File: src/rtl/mem_port_arbiter_if.sv
`default_nettype none
// ============================================================================
// Module      : mem_port_arbiter_if
// Description : Fetch, data-stage and memory-side signal bundle for the
//               memory port arbiter.
// Revision    : 1.0 - initial release
// ============================================================================
interface mem_port_arbiter_if #(
    parameter int AW = 7
);
    logic          i_req;
    logic [31:0]   i_addr;
    logic [31:0]   i_rdata;
    logic          i_ack;

    logic          d_rd;
    logic          d_wr;
    logic [31:0]   d_addr;
    logic [31:0]   d_wdata;
    logic [31:0]   d_rdata;
    logic          d_ack;

    logic          stall_if;
    logic          stall_mem;

    logic          m_en;
    logic          m_we;
    logic [AW-1:0] m_addr;
    logic [31:0]   m_wdata;
    logic [31:0]   m_rdata;

    // Arbiter view
    modport slave (
        input  i_req, i_addr, d_rd, d_wr, d_addr, d_wdata, m_rdata,
        output i_rdata, i_ack, d_rdata, d_ack, stall_if, stall_mem,
        output m_en, m_we, m_addr, m_wdata
    );

    // Pipeline and memory view
    modport master (
        output i_req, i_addr, d_rd, d_wr, d_addr, d_wdata, m_rdata,
        input  i_rdata, i_ack, d_rdata, d_ack, stall_if, stall_mem,
        input  m_en, m_we, m_addr, m_wdata
    );
endinterface
`default_nettype wire

File: src/rtl/mem_port_arbiter.sv
`default_nettype none
// ============================================================================
// Module      : mem_port_arbiter
// Description : Shares one single-port memory between an instruction fetch
//               port and a data-stage load/store port. IDLE/BUSY/DONE FSM,
//               fixed LAT-cycle access. Define MEM_ARB_RR_EN for round-robin
//               arbitration; otherwise the data port has fixed priority.
// Revision    : 1.0 - initial release
// ============================================================================
module mem_port_arbiter #(
    parameter int AW  = 7,
    parameter int LAT = 2
) (
    input  wire logic         clk,
    input  wire logic         rst,
    mem_port_arbiter_if.slave bus
);

    localparam logic [2:0] c_LAT = 3'(LAT);
    localparam logic [2:0] c_ONE = 3'd1;

    typedef enum logic [1:0] {
        ST_IDLE = 2'd0,
        ST_BUSY = 2'd1,
        ST_DONE = 2'd2
    } state_t;

    state_t        r_state;
    state_t        w_state_nxt;
    logic [2:0]    r_cnt;
    logic [2:0]    w_cnt_nxt;

    logic          r_gnt_data;
    logic          r_we;
    logic [AW-1:0] r_addr;
    logic [31:0]   r_wdata;
    logic [31:0]   r_i_rdata;
    logic [31:0]   r_d_rdata;

    logic          w_i_pend;
    logic          w_d_pend;
    logic          w_sel_data;
    logic          w_grant;
    logic          w_capture;
    logic          w_m_en;
    logic          w_m_we;
    logic [AW-1:0] w_m_addr;
    logic [31:0]   w_m_wdata;
    logic          w_i_ack;
    logic          w_d_ack;

`ifdef MEM_ARB_RR_EN
    logic          r_last_data;
`endif

    assign w_i_pend = bus.i_req;
    assign w_d_pend = bus.d_rd | bus.d_wr;

    // Winner selection; only consulted when a grant is issued from IDLE
    always_comb begin
        w_sel_data = 1'b0;
`ifdef MEM_ARB_RR_EN
        w_sel_data = w_d_pend & (~w_i_pend | ~r_last_data);
`else
        w_sel_data = w_d_pend;
`endif
    end

    always_comb begin
        w_state_nxt = r_state;
        w_cnt_nxt   = r_cnt;
        w_grant     = 1'b0;
        w_capture   = 1'b0;
        w_m_en      = 1'b0;
        w_m_we      = 1'b0;
        w_m_addr    = '0;
        w_m_wdata   = '0;
        w_i_ack     = 1'b0;
        w_d_ack     = 1'b0;

        case (r_state)
            ST_IDLE: begin
                if (w_i_pend | w_d_pend) begin
                    w_grant     = 1'b1;
                    w_cnt_nxt   = c_LAT;
                    w_state_nxt = ST_BUSY;
                end
            end
            ST_BUSY: begin
                // Counter still at LAT marks the first BUSY cycle
                w_m_en    = (r_cnt == c_LAT);
                w_m_we    = r_we;
                w_m_addr  = r_addr;
                w_m_wdata = r_wdata;
                w_cnt_nxt = r_cnt - c_ONE;
                if (r_cnt == c_ONE) begin
                    w_capture   = 1'b1;
                    w_state_nxt = ST_DONE;
                end
            end
            ST_DONE: begin
                w_i_ack     = ~r_gnt_data;
                w_d_ack     = r_gnt_data;
                w_state_nxt = ST_IDLE;
            end
            default: begin
                w_state_nxt = ST_IDLE;
                w_cnt_nxt   = '0;
            end
        endcase
    end

    always_ff @(posedge clk or posedge rst) begin
        if (rst) begin
            r_state <= ST_IDLE;
            r_cnt   <= '0;
        end else begin
            r_state <= w_state_nxt;
            r_cnt   <= w_cnt_nxt;
        end
    end

    always_ff @(posedge clk or posedge rst) begin
        if (rst) begin
            r_gnt_data <= 1'b0;
            r_we       <= 1'b0;
            r_addr     <= '0;
            r_wdata    <= '0;
            r_i_rdata  <= '0;
            r_d_rdata  <= '0;
        end else begin
            if (w_grant) begin
                r_gnt_data <= w_sel_data;
                r_we       <= w_sel_data & bus.d_wr;
                r_addr     <= w_sel_data ? bus.d_addr[AW+1:2] : bus.i_addr[AW+1:2];
                r_wdata    <= w_sel_data ? bus.d_wdata : 32'd0;
            end
            // Writes leave both read-data registers untouched
            if (w_capture && !r_we) begin
                if (r_gnt_data) begin
                    r_d_rdata <= bus.m_rdata;
                end else begin
                    r_i_rdata <= bus.m_rdata;
                end
            end
        end
    end

`ifdef MEM_ARB_RR_EN
    always_ff @(posedge clk or posedge rst) begin
        if (rst) begin
            r_last_data <= 1'b0;
        end else if (w_grant) begin
            r_last_data <= w_sel_data;
        end
    end
`endif

    assign bus.m_en      = w_m_en;
    assign bus.m_we      = w_m_we;
    assign bus.m_addr    = w_m_addr;
    assign bus.m_wdata   = w_m_wdata;
    assign bus.i_ack     = w_i_ack;
    assign bus.d_ack     = w_d_ack;
    assign bus.i_rdata   = r_i_rdata;
    assign bus.d_rdata   = r_d_rdata;
    assign bus.stall_if  = bus.i_req & ~w_i_ack;
    assign bus.stall_mem = w_d_pend & ~w_d_ack;

endmodule
`default_nettype wire

File: src/flat_wrapper.sv
// flat-port wrapper written by rule: the top's interface ports become plain ports
module mem_port_arbiter_flat 
#(
    parameter int AW  = 7,
    parameter int LAT = 2
)
  (clk, rst, bus_i_req, bus_i_addr, bus_d_rd, bus_d_wr, bus_d_addr, bus_d_wdata, bus_m_rdata, bus_i_rdata, bus_i_ack, bus_d_rdata, bus_d_ack, bus_stall_if, bus_stall_mem, bus_m_en, bus_m_we, bus_m_addr, bus_m_wdata);
  mem_port_arbiter_if #(.AW(AW)) bus_i ();
  input  wire logic clk;
  input  wire logic rst;
  input wire logic [$bits(bus_i.i_req)-1:0] bus_i_req;
  input wire logic [$bits(bus_i.i_addr)-1:0] bus_i_addr;
  input wire logic [$bits(bus_i.d_rd)-1:0] bus_d_rd;
  input wire logic [$bits(bus_i.d_wr)-1:0] bus_d_wr;
  input wire logic [$bits(bus_i.d_addr)-1:0] bus_d_addr;
  input wire logic [$bits(bus_i.d_wdata)-1:0] bus_d_wdata;
  input wire logic [$bits(bus_i.m_rdata)-1:0] bus_m_rdata;
  output wire logic [$bits(bus_i.i_rdata)-1:0] bus_i_rdata;
  output wire logic [$bits(bus_i.i_ack)-1:0] bus_i_ack;
  output wire logic [$bits(bus_i.d_rdata)-1:0] bus_d_rdata;
  output wire logic [$bits(bus_i.d_ack)-1:0] bus_d_ack;
  output wire logic [$bits(bus_i.stall_if)-1:0] bus_stall_if;
  output wire logic [$bits(bus_i.stall_mem)-1:0] bus_stall_mem;
  output wire logic [$bits(bus_i.m_en)-1:0] bus_m_en;
  output wire logic [$bits(bus_i.m_we)-1:0] bus_m_we;
  output wire logic [$bits(bus_i.m_addr)-1:0] bus_m_addr;
  output wire logic [$bits(bus_i.m_wdata)-1:0] bus_m_wdata;
  assign bus_i.i_req = bus_i_req;
  assign bus_i.i_addr = bus_i_addr;
  assign bus_i.d_rd = bus_d_rd;
  assign bus_i.d_wr = bus_d_wr;
  assign bus_i.d_addr = bus_d_addr;
  assign bus_i.d_wdata = bus_d_wdata;
  assign bus_i.m_rdata = bus_m_rdata;
  assign bus_i_rdata = bus_i.i_rdata;
  assign bus_i_ack = bus_i.i_ack;
  assign bus_d_rdata = bus_i.d_rdata;
  assign bus_d_ack = bus_i.d_ack;
  assign bus_stall_if = bus_i.stall_if;
  assign bus_stall_mem = bus_i.stall_mem;
  assign bus_m_en = bus_i.m_en;
  assign bus_m_we = bus_i.m_we;
  assign bus_m_addr = bus_i.m_addr;
  assign bus_m_wdata = bus_i.m_wdata;
  mem_port_arbiter #(.AW(AW), .LAT(LAT)) u_core (.clk(clk), .rst(rst), .bus(bus_i));
endmodule
File: config.mk
export PLATFORM = ihp-sg13g2
export DESIGN_NAME = mem_port_arbiter_flat
export DESIGN_NICKNAME = d
export VERILOG_FILES = /design/src/rtl/mem_port_arbiter_if.sv /design/src/rtl/mem_port_arbiter.sv /design/src/flat_wrapper.sv
export SDC_FILE = /design/constraint.sdc
export NUM_CORES = 1
export LEC_CHECK = 0
export BUFFER_PORTS_ARGS = -buffer_cell sg13g2_buf_4
export CORE_MARGIN = 20
export CORE_UTILIZATION = 45
export CTS_CLUSTER_SIZE = 7
export DETAILED_ROUTE_END_ITERATION = 6
export GPL_TIMING_DRIVEN = 0
export PLACE_DENSITY = 0.9
export SETUP_SLACK_MARGIN = 0.1
export SYNTH_ARGS = -nofsm -noshare
export SYNTH_HDL_FRONTEND = slang
export SYNTH_SLANG_ARGS = --single-unit
File: constraint.sdc
create_clock -name clk -period 3.65 [get_ports clk]
set_clock_uncertainty 0.1 [all_clocks]
set_input_delay 0.73 -clock clk [delete_from_list [all_inputs] [get_ports clk]]
set_output_delay 0.73 -clock clk [all_outputs]
set_load 0.01 [all_outputs]
Word-level counts from Yosys, hierarchy flattened
Cells that the tools add are included.
{ "word_totals": {"register_bits": 110, "in_bits": 133, "output_inout_bits": 109, "elab_cells": 48} }
{ "classes": {"add_sub_neg": 1, "eq_ne": 6, "muxes": 17, "bitwise_logic": 9, "reduce_logical": 7} }
{ "op_table": {"columns": ["op", "n"], "rows": [
  ["two-way mux 32 bit", 2],
  ["two-way mux 7 bit", 2],
  ["one-hot mux 3 bit (3 select lines)", 1],
  ["two-way mux 1 bit", 8],
  ["AND reduction 2 bit", 4],
  ["two-way mux 2 bit", 2],
  ["!= test 2 x 1 -> 1 bit, second input constant", 2],
  ["NOT 1 bit", 4],
  ["one-hot mux 2 bit (2 select lines)", 1],
  ["AND 1 bit", 3],
  ["equality test 3 x 1 -> 1 bit, second input constant", 1],
  ["equality test 3 x 2 -> 1 bit, second input constant", 1],
  ["two-way mux 3 bit", 1],
  ["subtractor 3 x 1 -> 3 bit, second input constant", 1],
  ["equality test 2 x 1 -> 1 bit, second input constant", 1],
  ["equality test 2 bit, second input constant", 1],
  ["zero test 2 bit", 1],
  ["OR 1 bit", 2],
  ["logical AND 1 bit", 1],
  ["zero test 1 bit", 1]
]} }

Longest topological paths before layout
Gate-level depths: netlist of the first run.
{ "logic_depth": {"ltp_word": 5, "mapped_depth": 6, "depth_no_buf": 3} }

Least setup slack after synthesis of the first run
No wires, ideal clock.
{ "synth_path": {"kind": "input to output", "startpoint": "input port bus_d_wr", "endpoint": "output port bus_stall_mem", "t_arrival_ns": 1.361, "setup_slack_ns": 1.459, "cell_stages": 6, "n_path_buf": 3, "cell_sequence": "or2_1 -> buf_1 -> buf_2 -> buf_1 -> inv_1 -> nor2_1"} }
{ "synth_between": {"elab_chain_cells": 2} }
{ "synth_rtl": {"columns": ["element", "line", "source"], "rows": [
  ["start: declaration", "flat_wrapper.sv:14", "input wire logic [$bits(bus_i.d_wr)-1:0] bus_d_wr;"],
  ["OR 1 bit", "mem_port_arbiter.sv:57", "assign w_d_pend = bus.d_rd | bus.d_wr;"],
  ["AND 1 bit", "mem_port_arbiter.sv:168", "assign bus.stall_mem = w_d_pend & ~w_d_ack;"],
  ["end: declaration", "flat_wrapper.sv:23", "output wire logic [$bits(bus_i.stall_mem)-1:0] bus_stall_mem;"]
]} }
Every way passes these cells.

Worst setup path in the final report of the first run
Same ends and word-level chain as after synthesis.

==> implementation parameters, run 1 <==
Parameter                              Value

Yosys
  Area share of the leading cell type in the synthesized netlist ... 62.8%
  Dominant cell type by area after synthesis ... sg13g2_dfrbpq_1
  Dominant cells by area after synthesis ... sg13g2_dfrbpq_1 (63%), sg13g2_mux2_1 (17%), sg13g2_o21ai_1 (4.2%)
  Share of the synthesized area in compound gates (AO/OA/AOI/OAI) ... 4.46%
  Synthesized-area fraction occupied by xor and xnor cells ... 0.169%
  Distinct cell type count of the synthesized netlist ... 23
  Post-synthesis average cell area ... around 22 µm²
  Main combinational cell family by area after synthesis ... multiplexers
  Gate count of the mapped netlist ... slightly below 400
  Post-synth design cell area ... between 0.008 and 0.009 mm²
  Mux cell area share after synthesis ... 16.5%
  Primary flip-flop cell chosen by synthesis mapping ... sg13g2_dfrbpq_1
  Simple-gate area share of the yosys netlist ... between 10% and 20%
  List of most frequent post-synthesis cells ... sg13g2_dfrbpq_1 (110), sg13g2_mux2_1 (78), sg13g2_o21ai_1 (40)
  Number of nets in the synthesized netlist ... 525
  Fraction of the yosys area taken by sequential cells ... 62.8%
  #FFs+latches synth ... 110
  Most numerous cell in the Yosys netlist ... sg13g2_dfrbpq_1
  Yosys warning total ... 1

STA
  Post-Route Hold Slack ... 204 ps
  Slew Viols, Final ... 0
  Peak Freq ... 0.363 GHz
  Setup-failing EPs final ... 0
  RSZ-0062 raised after global routing ... no
  Hold violation count in the final report ... 0
  TNS Setup ... 0 ps
  Slew headroom ... 81.3%
  Minimum clock period ... 2760 ps
  Part of the cycle the worst path needs ... 75.6%
  Number of max-fanout violations in the final report ... 1
  Worst Tran Pin Value ... 469 ps

Floorplan
  Die outline area ... 0.0317 mm²
  Total I/O pin count ... 242
  Initial standard-cell utilization of the core ... about 47%
  FP Rows ... 35
  Die boundary height ... 178 µm
  Chip width ... 178 µm
  Core region area ... 0.0182 mm²
  Taps Inserted ... 0

Clock tree
  Sink count of the clock tree ... 110
  Clock tree from TritonCTS ... built
  Hold buffer count at CTS ... 0
  Maximum buffer depth of the clock tree ... 2
  Clock tree root buffer cell ... sg13g2_buf_4
  H-tree levels ... 4
  Clock transition at path regs ... 40 ps
  Total setup buffers inserted after CTS ... 0
  Post-cts gate resize count ... 0
  Number of buffers inserted during clock tree synthesis ... 17
  Clock latency on the worst-skew pair ... 330 ps

Power and ir drop
  P_sw ... 1.21 mW
  Lkg Pwr ... around 510 nW
  Sequential Power Share ... between 50% and 60%
  Fraction of power consumed by the clock network ... 12.8%
  Net switching share of the total power ... 24.8%
  Combinational group share of total power ... 34.6%
  Power per cell area ... 406 mW/mm²
  Highest ir drop seen on vdd ... 0.00543 V
  Power Internal ... 3.68 mW

Layout
  Count of filler cells inserted in the layout ... around 790
  Layout net count ... roughly 780
  Area of all placed cells without fillers ... 0.0120 mm²
  Post-route insts no fill ... 643
  Syn-to-layout area delta ... 40.5%
  Number of diodes added for antenna fixing ... 0
  Fraction of final layout cells sized beyond drive strength 1 ... 34.8%

Drt
  Sum of routed wire segments on Metal2 ... 10.6 mm
  Number of iterations in the first detailed-routing pass ... 4
  Via count ... ~3,700
  WL per Instance ... 32.2 µm
  DRC viols ... 0
  Routed Metal3 length ... 9.93 mm
  Wire length reported by the detailed router ... 20.7 mm
  DR vias/cell ... 5.70
  Detail Route Metal4 WL ... between 150 and 200 µm
  Violation count after the first detailed-routing iteration ... 151
  Antenna violation net count after detailed routing ... 0

Global route
  Number of antenna violations at the first check in global routing ... 0
  First-pass GRT wire length ... between 30 and 40 mm
  Via count of the first global-routing pass ... around 4,000
  Total congestion overflow after global routing ... 0
  Pin count of the biggest net entering global routing ... 17
  Global router's overall resource usage ... around 8.8%

Place
  Hpwl dp ... 17.0 mm
  Port-buffer cells ... 191
  Post-detailed-placement cell area ... 0.0116 mm²
  Cell count after placement ... 624
  GP Congestion ... 0.590

Critical path
  Crit path capture type ... primary output
  Endpoint required time on the critical path ... 2820 ps
  Crit-path max FO ... 8
  Crit path arrival time ... 1930 ps
  Start-to-end type of the worst setup path ... in -> out
  Critical path launch point type ... primary input

Status
  Result of the run ... complete, but fails checks
  Violations in the final reports ... max-fanout violations

Flow run
  Max-capacitance violation count ... 0

Worst hold path
  Class of the most critical hold timing path ... reg -> reg
## final timing paths
kind / from / to / slack, ps / cells after the start
max in group asynchronous: rst / u_core.r_wdata[18]$_DFFE_PP0P_ / 2050 / 6
min in group asynchronous: rst / u_core.bus.d_rdata[27]$_DFFE_PP0P_ / 820 / 4
worst min register to register: u_core.r_wdata[26]$_DFFE_PP0P_ / u_core.r_wdata[26]$_DFFE_PP0P_ / 200 / 2
worst max register to register: u_core.r_cnt[1]$_DFFE_PP0P_ / u_core.bus.i_rdata[11]$_DFFE_PP0P_ / 1970 / 5
worst max-delay path: bus_d_wr / bus_stall_mem / 890 / 10
worst min-delay path: u_core.r_wdata[26]$_DFFE_PP0P_ / u_core.r_wdata[26]$_DFFE_PP0P_ / 200 / 2
## cell type report
type | instances | area [µm²] | share of cell area, %
clock buffers | 17 | 392 | 3.25
multi-input cells | 219 | 2680 | 22.2
flip-flops and latches | 110 | 5390 | 44.7
plain buffers | 25 | 303 | 2.51
clock inverters | 2 | 10.9 | 0.0903
inverters | 38 | 207 | 1.72
repair buffers | 232 | 3070 | 25.5
## worst max-delay path, stage by stage
cell and delay, ps:
sg13g2_buf_4 70, sg13g2_or2_1 70, sg13g2_buf_1 140, sg13g2_buf_2 130, sg13g2_buf_1 220, sg13g2_buf_1 150
sg13g2_buf_1 170, sg13g2_inv_1 60, sg13g2_nor2_1 70, sg13g2_buf_4 100
## state kept, by name, indices dropped and copies added, names as in the netlist
name and cells:
u_core.r_addr 7, u_core.r_we 1, u_core.bus.i_rdata 32, u_core.bus.d_rdata 32, u_core.r_wdata 32, u_core.r_gnt_data 1, u_core.r_state 2, u_core.r_cnt 3
## placed cells by master, fill, tap and decap left out
cell	netlist	routed
sg13g2_nor4_2	2	2
sg13g2_or3_1	1	1
sg13g2_dfrbpq_1	110	110
sg13g2_and2_1	11	11
sg13g2_mux2_1	78	78
sg13g2_inv_1	38	40
sg13g2_nand3_1	32	32
sg13g2_nand2_1	2	2
sg13g2_a22oi_1	1	1
sg13g2_xnor2_1	1	1
sg13g2_a21oi_1	1	1
sg13g2_o21ai_1	40	40
sg13g2_nor2_1	35	35
sg13g2_nand2b_1	2	2
sg13g2_nor2_2	1	1
sg13g2_nor3_1	2	2
sg13g2_buf_8	7	23
sg13g2_buf_4	0	192
sg13g2_nand2b_2	2	2
sg13g2_nor2b_1	5	5
sg13g2_nor4_1	1	1
sg13g2_buf_2	4	4
sg13g2_buf_1	14	55
sg13g2_or2_1	2	2
## routing by layer
layer	GRT usage [%]	vias to the layer above	share of wire (%)
Metal1	-	1899	-
Metal2	21.1	1721	51
Metal3	14.7	43	48
Metal4	0	0	0.78
Metal5	0	-	0
## cells by family after synthesis
family | Yosys count
XOR/XNOR | 1
AO/OA/AOI/OAI | 42
flip-flops | 110
buffers and inverters | 63
multiplexers | 78
AND/OR/NAND/NOR | 98
## power groups by stage
stage	Combinational [mW]	Sequential, mW	Clock, mW
final	1.69	2.57	0.628
after global routing	1.83	2.61	0.677
after CTS	1.71	2.57	0.637
after detailed placement	1.70	2.59	0
after global placement	1.62	2.57	0
after floorplan	0.711	2.60	0
## metrics by stage
step                power, mW  setup WS (ps)  util, %
detailed placement       4.29            898     63.9
finish                   4.89            892     66.1
global placement         4.19            104     62.3
global route             5.11            758     66.1
floorplan                3.31            724        -
CTS                      4.92            889     66.1
Power figures use the tool's default switching activity.
==> run 2, diff against run 1 <==
- clock period: 3.65 -> 2.6 ns (I/O delays scaled with it)
==> run 2 against run 1 <==
The run still ends with max-fanout violations unresolved. Worst hold slack better by 0.53 ps. Largest power group unchanged. Clock power up 38%. Power is 40% higher. Register-to-register slack got worse by 1000 ps. First-iteration DRC count increased by 25%. Sequential power increased by 40%. Utilization barely moved. Cell count did not move. Via count grew 1.4%. Combinational power grew 41%. Wire length rose by 1.4%. Critical path depth stayed put.
==> implementation parameters, run 2 (same netlist as run 1, synthesis figures left out) <==
Parameter                              Value

Power and ir drop
  Lkg Pwr ... 501 nW (-1.0%)
  Highest ir drop seen on vdd ... 0.00640 V (+18%)
  Power Internal ... 5.17 mW (+40%)
  Combinational group share of total power ... 34.8% (+0.2 points)
  P_sw ... 1.70 mW (+40%)
  Power per cell area ... 569 mW/mm² (+40%)
  Fraction of power consumed by the clock network ... 12.7% (about the same)
  Sequential Power Share ... 52.6% (about the same)
  Net switching share of the total power ... 24.7% (-0.063 points)

Floorplan
  Die outline area ... 0.0317 mm² (unchanged)
  Initial standard-cell utilization of the core ... 47.1% (unchanged)
  Die boundary height ... 178 µm (unchanged)
  Core region area ... 0.0182 mm² (unchanged)
  Total I/O pin count ... 242 (unchanged)
  FP Rows ... 35 (unchanged)
  Taps Inserted ... 0 (unchanged)
  Chip width ... 178 µm (unchanged)

Layout
  Fraction of final layout cells sized beyond drive strength 1 ... 35.0% (+0.16 points)
  Number of diodes added for antenna fixing ... 0 (unchanged)
  Syn-to-layout area delta ... 40.5% (about the same)
  Post-route insts no fill ... 643 (unchanged)
  Layout net count ... 776 (unchanged)
  Commonest cells after routing, fill and taps aside ... sg13g2_buf_4 (192), sg13g2_dfrbpq_1 (110), sg13g2_mux2_1 (78)
  Most common library cell in the layout ignoring fill and taps ... sg13g2_buf_4

STA
  Setup-failing EPs final ... 0 (unchanged)
  Peak Freq ... 0.431 GHz
  Part of the cycle the worst path needs ... 89.3%
  Hold violation count in the final report ... 0 (unchanged)
  Number of max-fanout violations in the final report ... 1 (unchanged)
  Minimum clock period ... ~2300 ps
  Post-route worst setup slack ... 277 ps (-615 ps)
  RSZ-0062 raised after global routing ... no
  TNS Setup ... 0 ps (unchanged)
  Slew Viols, Final ... 0 (unchanged)
  Worst Tran Pin Value ... 457 ps (-12.1 ps)
  Slew headroom ... 81.8% (+0.48 points)

Global route
  First-pass GRT wire length ... 31.0 mm (+0.61%)
  Via count of the first global-routing pass ... 4,072 (+1.6%)
  Total congestion overflow after global routing ... 0 (unchanged)
  Global router's overall resource usage ... 8.96% (+0.20 points)
  Number of antenna violations at the first check in global routing ... 0 (unchanged)
  Pin count of the biggest net entering global routing ... 17 (unchanged)

Drt
  Antenna violation net count after detailed routing ... 0 (unchanged)
  Violation count after the first detailed-routing iteration ... 188 (+25%)
  DRC viols ... 0 (unchanged)
  Number of iterations in the first detailed-routing pass ... 4 (unchanged)
  WL per Instance ... 32.7 µm (+1.4%)
  Wire length reported by the detailed router ... 21.0 mm (+1.4%)
  DR vias/cell ... 5.78 (+1.4%)
  Via count ... 3,715 (+1.4%)

Place
  GP Congestion ... 0.597 (+1.1%)
  Port-buffer cells ... 191 (unchanged)
  Worst setup slack after placement ... 290 ps (-608 ps)
  Hpwl dp ... 17.4 mm (+2.2%)
  Cell count after placement ... 624 (unchanged)

Clock tree
  Maximum buffer depth of the clock tree ... 2 (unchanged)
  H-tree levels ... 4 (unchanged)
  Clock tree root buffer cell ... sg13g2_buf_4
  Clock tree from TritonCTS ... built
  Total setup buffers inserted after CTS ... 0 (unchanged)
  Clock latency on the worst-skew pair ... 330 ps (about the same)
  Sink count of the clock tree ... 110 (unchanged)
  Clock transition at path regs ... 40 ps (about the same)
  Number of buffers inserted during clock tree synthesis ... 17 (unchanged)
  Post-cts gate resize count ... 0 (unchanged)
  Hold buffer count at CTS ... 0 (unchanged)

Critical path
  Crit path capture type ... primary output
  Endpoint required time on the critical path ... 1980 ps (-840 ps)
  Reg-to-reg slack, setup ... 950 ps (-1020 ps)
  Crit path arrival time ... 1700 ps (-230 ps)
  Crit-path max FO ... 8 (unchanged)
  Critical path launch point type ... primary input
  Start-to-end type of the worst setup path ... in -> out

Status
  Result of the run ... complete, but fails checks
  Violations in the final reports ... max-fanout violations

Worst hold path
  Class of the most critical hold timing path ... reg -> reg

Flow run
  Max-capacitance violation count ... 0 (unchanged)
-- run 2: critical path: stages --
cell and delay, ps:
sg13g2_buf_4 70, sg13g2_or2_1 70, sg13g2_buf_1 140, sg13g2_buf_2 120
sg13g2_buf_1 200, sg13g2_buf_1 140, sg13g2_buf_1 180, sg13g2_inv_1 70
sg13g2_nor2_1 80, sg13g2_buf_4 110
-- run 2: metrics by stage --
step	hold WS [ps]	power, mW	utilization, %	area [µm²]
after floorplan	179	4.64	-	8580
after global placement	192	5.87	62.3	11400
after detailed placement	196	6.03	63.9	11600
after CTS	207	6.92	66.1	12100
after global routing	219	7.17	66.1	12100
final	205	6.86	66.1	12100
-- run 2: path summary, 6_finish.rpt --
| path | start | end | depth (start not counted) |
|---|---|---|---|
| min in group asynchronous | rst | u_core.r_wdata[3]$_DFFE_PP0P_ | 3 |
| setup / recovery | bus_d_wr | bus_stall_mem | 10 |
| max in group asynchronous | rst | u_core.r_wdata[16]$_DFFE_PP0P_ | 6 |
| hold / removal | u_core.r_wdata[16]$_DFFE_PP0P_ | u_core.r_wdata[16]$_DFFE_PP0P_ | 2 |
| setup reg to reg | u_core.r_state[1]$_DFFE_PP0P_ | u_core.bus.d_rdata[22]$_DFFE_PP0P_ | 5 |
| hold reg to reg | u_core.r_wdata[16]$_DFFE_PP0P_ | u_core.r_wdata[16]$_DFFE_PP0P_ | 2 |
-- run 2: routing by layer --
layer | up-vias | wire length, µm | GRT usage [%]
Metal5 | - | 7 | 0
Metal4 | 2 | 277 | 0
Metal3 | 69 | 10300 | 15.1
Metal2 | 1736 | 10400 | 21.5
Metal1 | 1908 | - | -
-- run 2: power groups by stage --
stage	sequential, mW	clock [mW]	combinational, mW
finish	3.61	0.869	2.39
global route	3.66	0.947	2.57
CTS	3.61	0.891	2.41
detailed placement	3.63	0	2.39
global placement	3.60	0	2.27
floorplan	3.64	0	0.998
-- run 2: cell type report --
| type | count | area (µm²) |
|---|---|---|
| fill | 812 | 6170 |
| sequential | 110 | 5390 |
| timing repair buffer | 232 | 3070 |
| multi-input combinational | 219 | 2680 |
| clock buffer | 17 | 392 |
| buffer | 25 | 303 |
| inverter | 38 | 209 |
| clock inverter | 2 | 10.9 |
==> run 3, diff against run 2 <==
- CORE_UTILIZATION: 45 -> 48
- PLACE_DENSITY: 0.9 -> 0.94
==> run 3 against run 2 <==
The flow still finishes with violations (max-fanout violations). Utilization increased by 4.1 points. Critical endpoint unchanged. Register-to-register slack about the same. Clock-buffer cell count unchanged. First-iteration DRC count decreased by 21%. Critical path type unchanged. Worst setup slack improved by 8.9 ps. Sequential share of layout area unchanged. Worst hold slack got worse by 1.2 ps.
==> implementation parameters, run 3 (same netlist as run 1, synthesis figures left out) <==
Parameter                              Value

Global route
  Total congestion overflow after global routing ... 0 (unchanged)
  Global router's overall resource usage ... 9.48% (+0.51 points)
  Pin count of the biggest net entering global routing ... 17 (unchanged)
  Via count of the first global-routing pass ... 4,022 (-1.2%)
  Metal4 track utilization from global routing ... 0.0448% (+0.045 points)
  Metal2 track demand over resource in global routing ... 22.9% (+1.4 points)
  Number of antenna violations at the first check in global routing ... 0 (unchanged)
  Metal3 Use GR ... 15.7% (+0.66 points)
  Grt peak-use layer ... Metal2
  First-pass GRT wire length ... 31.8 mm (+2.5%)

Floorplan
  Chip width ... 174 µm (-2.5%)
  Taps Inserted ... 0 (unchanged)
  FP Rows ... 34 (-2.9%)
  Die boundary height ... 174 µm (-2.5%)
  Die outline area ... 0.0302 mm² (-4.9%)
  Initial standard-cell utilization of the core ... 50.0% (+3.0 points)
  Total I/O pin count ... 242 (unchanged)
  Core region area ... 0.0171 mm² (-5.9%)

STA
  Number of max-fanout violations in the final report ... 1 (unchanged)
  Post-route worst setup slack ... 286 ps (+8.86 ps)
  Slew Viols, Final ... 0 (unchanged)
  Slew headroom ... 82.5% (+0.77 points)
  Peak Freq ... 0.432 GHz (+0.38%)
  Part of the cycle the worst path needs ... 89.0% (-0.34 points)
  TNS Setup ... 0 ps (unchanged)
  Hold violation count in the final report ... 0 (unchanged)
  Worst Tran Pin Value ... 438 ps (-19.2 ps)
  Minimum clock period ... 2310 ps (-8.86 ps)
  Setup-failing EPs final ... 0 (unchanged)
  RSZ-0062 raised after global routing ... no

Layout
  Syn-to-layout area delta ... 40.5% (unchanged)
  Most common library cell in the layout ignoring fill and taps ... sg13g2_buf_4
  Count of filler cells inserted in the layout ... 697 (-14%)
  Sequential standard cell area ... 0.00539 mm² (unchanged)
  Commonest cells after routing, fill and taps aside ... sg13g2_buf_4 (192), sg13g2_dfrbpq_1 (110), sg13g2_mux2_1 (78)
  Area of all placed cells without fillers ... 0.0121 mm² (unchanged)
  Layout net count ... 776 (unchanged)
  Fraction of final layout cells sized beyond drive strength 1 ... 35.0% (unchanged)
  Total area of multi-input combinational cells ... 0.00268 mm² (unchanged)
  Number of diodes added for antenna fixing ... 0 (unchanged)
  Utilization of the core after routing ... 70.3% (+4.1 points)

Power and ir drop
  Highest ir drop seen on vdd ... 0.00980 V (+53%)
  Lkg Pwr ... 440 nW (-12%)
  Power after layout ... 6.88 mW (+0.31%)
  Power per cell area ... 571 mW/mm² (+0.31%)

Clock tree
  Hold buffer count at CTS ... 0 (unchanged)
  Total setup buffers inserted after CTS ... 0 (unchanged)
  Clock latency on the worst-skew pair ... 330 ps (about the same)
  Sink count of the clock tree ... 110 (unchanged)
  Clock tree root buffer cell ... sg13g2_buf_4
  Number of buffers inserted during clock tree synthesis ... 17 (unchanged)
  H-tree levels ... 4 (unchanged)
  Clock tree from TritonCTS ... built
  Maximum buffer depth of the clock tree ... 2 (unchanged)
  Post-cts gate resize count ... 0 (unchanged)
  Clock transition at path regs ... 40 ps (about the same)

Status
  Violations in the final reports ... max-fanout violations
  Result of the run ... complete, but fails checks

Worst hold path
  Class of the most critical hold timing path ... reg -> reg
  Hold path depth ... 2 (unchanged)
  Endpoint, Worst Hold ... u_core.r_wdata[13]$_DFFE_PP0P_
  Hold path startpoint ... u_core.r_wdata[13]$_DFFE_PP0P_

Drt
  Via count ... 3,685 (-0.81%)
  DRC viols ... 0 (unchanged)
  Number of iterations in the first detailed-routing pass ... 4 (unchanged)
  Violation count after the first detailed-routing iteration ... 148 (-21%)
  Wire length reported by the detailed router ... 21.2 mm (+0.91%)
  Antenna violation net count after detailed routing ... 0 (unchanged)
  DR vias/cell ... 5.73 (-0.81%)
  WL per Instance ... 33.0 µm (+0.91%)

Place
  Post-detailed-placement cell area ... 0.0116 mm² (unchanged)
  Worst setup slack after placement ... 285 ps (-5.33 ps)
  Hpwl dp ... 17.6 mm (+1.1%)
  GP Congestion ... 0.624 (+4.6%)
  Port-buffer cells ... 191 (unchanged)

Critical path
  Endpoint required time on the critical path ... 1980 ps (about the same)
  Crit path capture type ... primary output
  Start-to-end type of the worst setup path ... in -> out
  Logic depth of the worst register-to-register path ... 5 (unchanged)
  Crit-path max FO ... 8 (unchanged)
  Worst R2R Start ... u_core.r_state[1]$_DFFE_PP0P_
  Reg-to-reg endpoint ... u_core.bus.i_rdata[10]$_DFFE_PP0P_
  Critical path launch point type ... primary input
  Crit path arrival time ... 1690 ps (about the same)
  Reg-to-reg slack, setup ... 960 ps (about the same)

Flow run
  Max-capacitance violation count ... 0 (unchanged)
run 3: power breakdown:
group | total, mW | internal (mW) | switching [mW]
logic | 2.39 | 1.34 | 1.05
clock network | 0.872 | 0.467 | 0.405
registers | 3.62 | 3.36 | 0.261
run 3: metal layers:
| layer | vias up | wire length [µm] |
|---|---|---|
| Metal5 | - | 0 |
| Metal2 | 1735 | 10900 |
| Metal1 | 1893 | - |
| Metal4 | 0 | 275 |
| Metal3 | 57 | 10100 |
run 3: worst max-delay path by stage:
stage | start | end | slack, ps | depth (start not counted)
2_1_floorplan | rst | u_core.bus.d_rdata[0]$_DFFE_PP0P_ | 810 | 1
3_3_place_gp | rst | u_core.bus.d_rdata[3]$_DFFE_PP0P_ | 440 | 2
3_5_place_dp | bus_d_wr | bus_stall_mem | 280 | 10
4_1_cts | bus_d_wr | bus_stall_mem | 280 | 10
5_1_grt | bus_d_wr | bus_stall_mem | 180 | 10
6_report | bus_d_wr | bus_stall_mem | 290 | 10
run 3: through the flow:
stage / instances / hold slack (ps)
2_1_floorplan: 392 / 179
3_3_place_gp: 583 / 191
3_5_place_dp: 624 / 193
4_1_cts: 643 / 206
5_1_grt: 643 / 222
6_report: 643 / 203
run 3: layout make-up:
class / count / share of cell area (%)
clock inverters: 2 / 0.0903
flip-flops and latches: 110 / 44.7
inverters: 38 / 1.73
multi-input cells: 219 / 22.2
clock buffers: 17 / 3.25
plain buffers: 25 / 2.51
repair buffers: 232 / 25.5
run 3: critical path, cell delays in order:
cell and delay [ps]:
sg13g2_buf_4 70, sg13g2_or2_1 70, sg13g2_buf_1 150, sg13g2_buf_2 130, sg13g2_buf_1 210, sg13g2_buf_1 140
sg13g2_buf_1 160, sg13g2_inv_1 60, sg13g2_nor2_1 70, sg13g2_buf_4 110
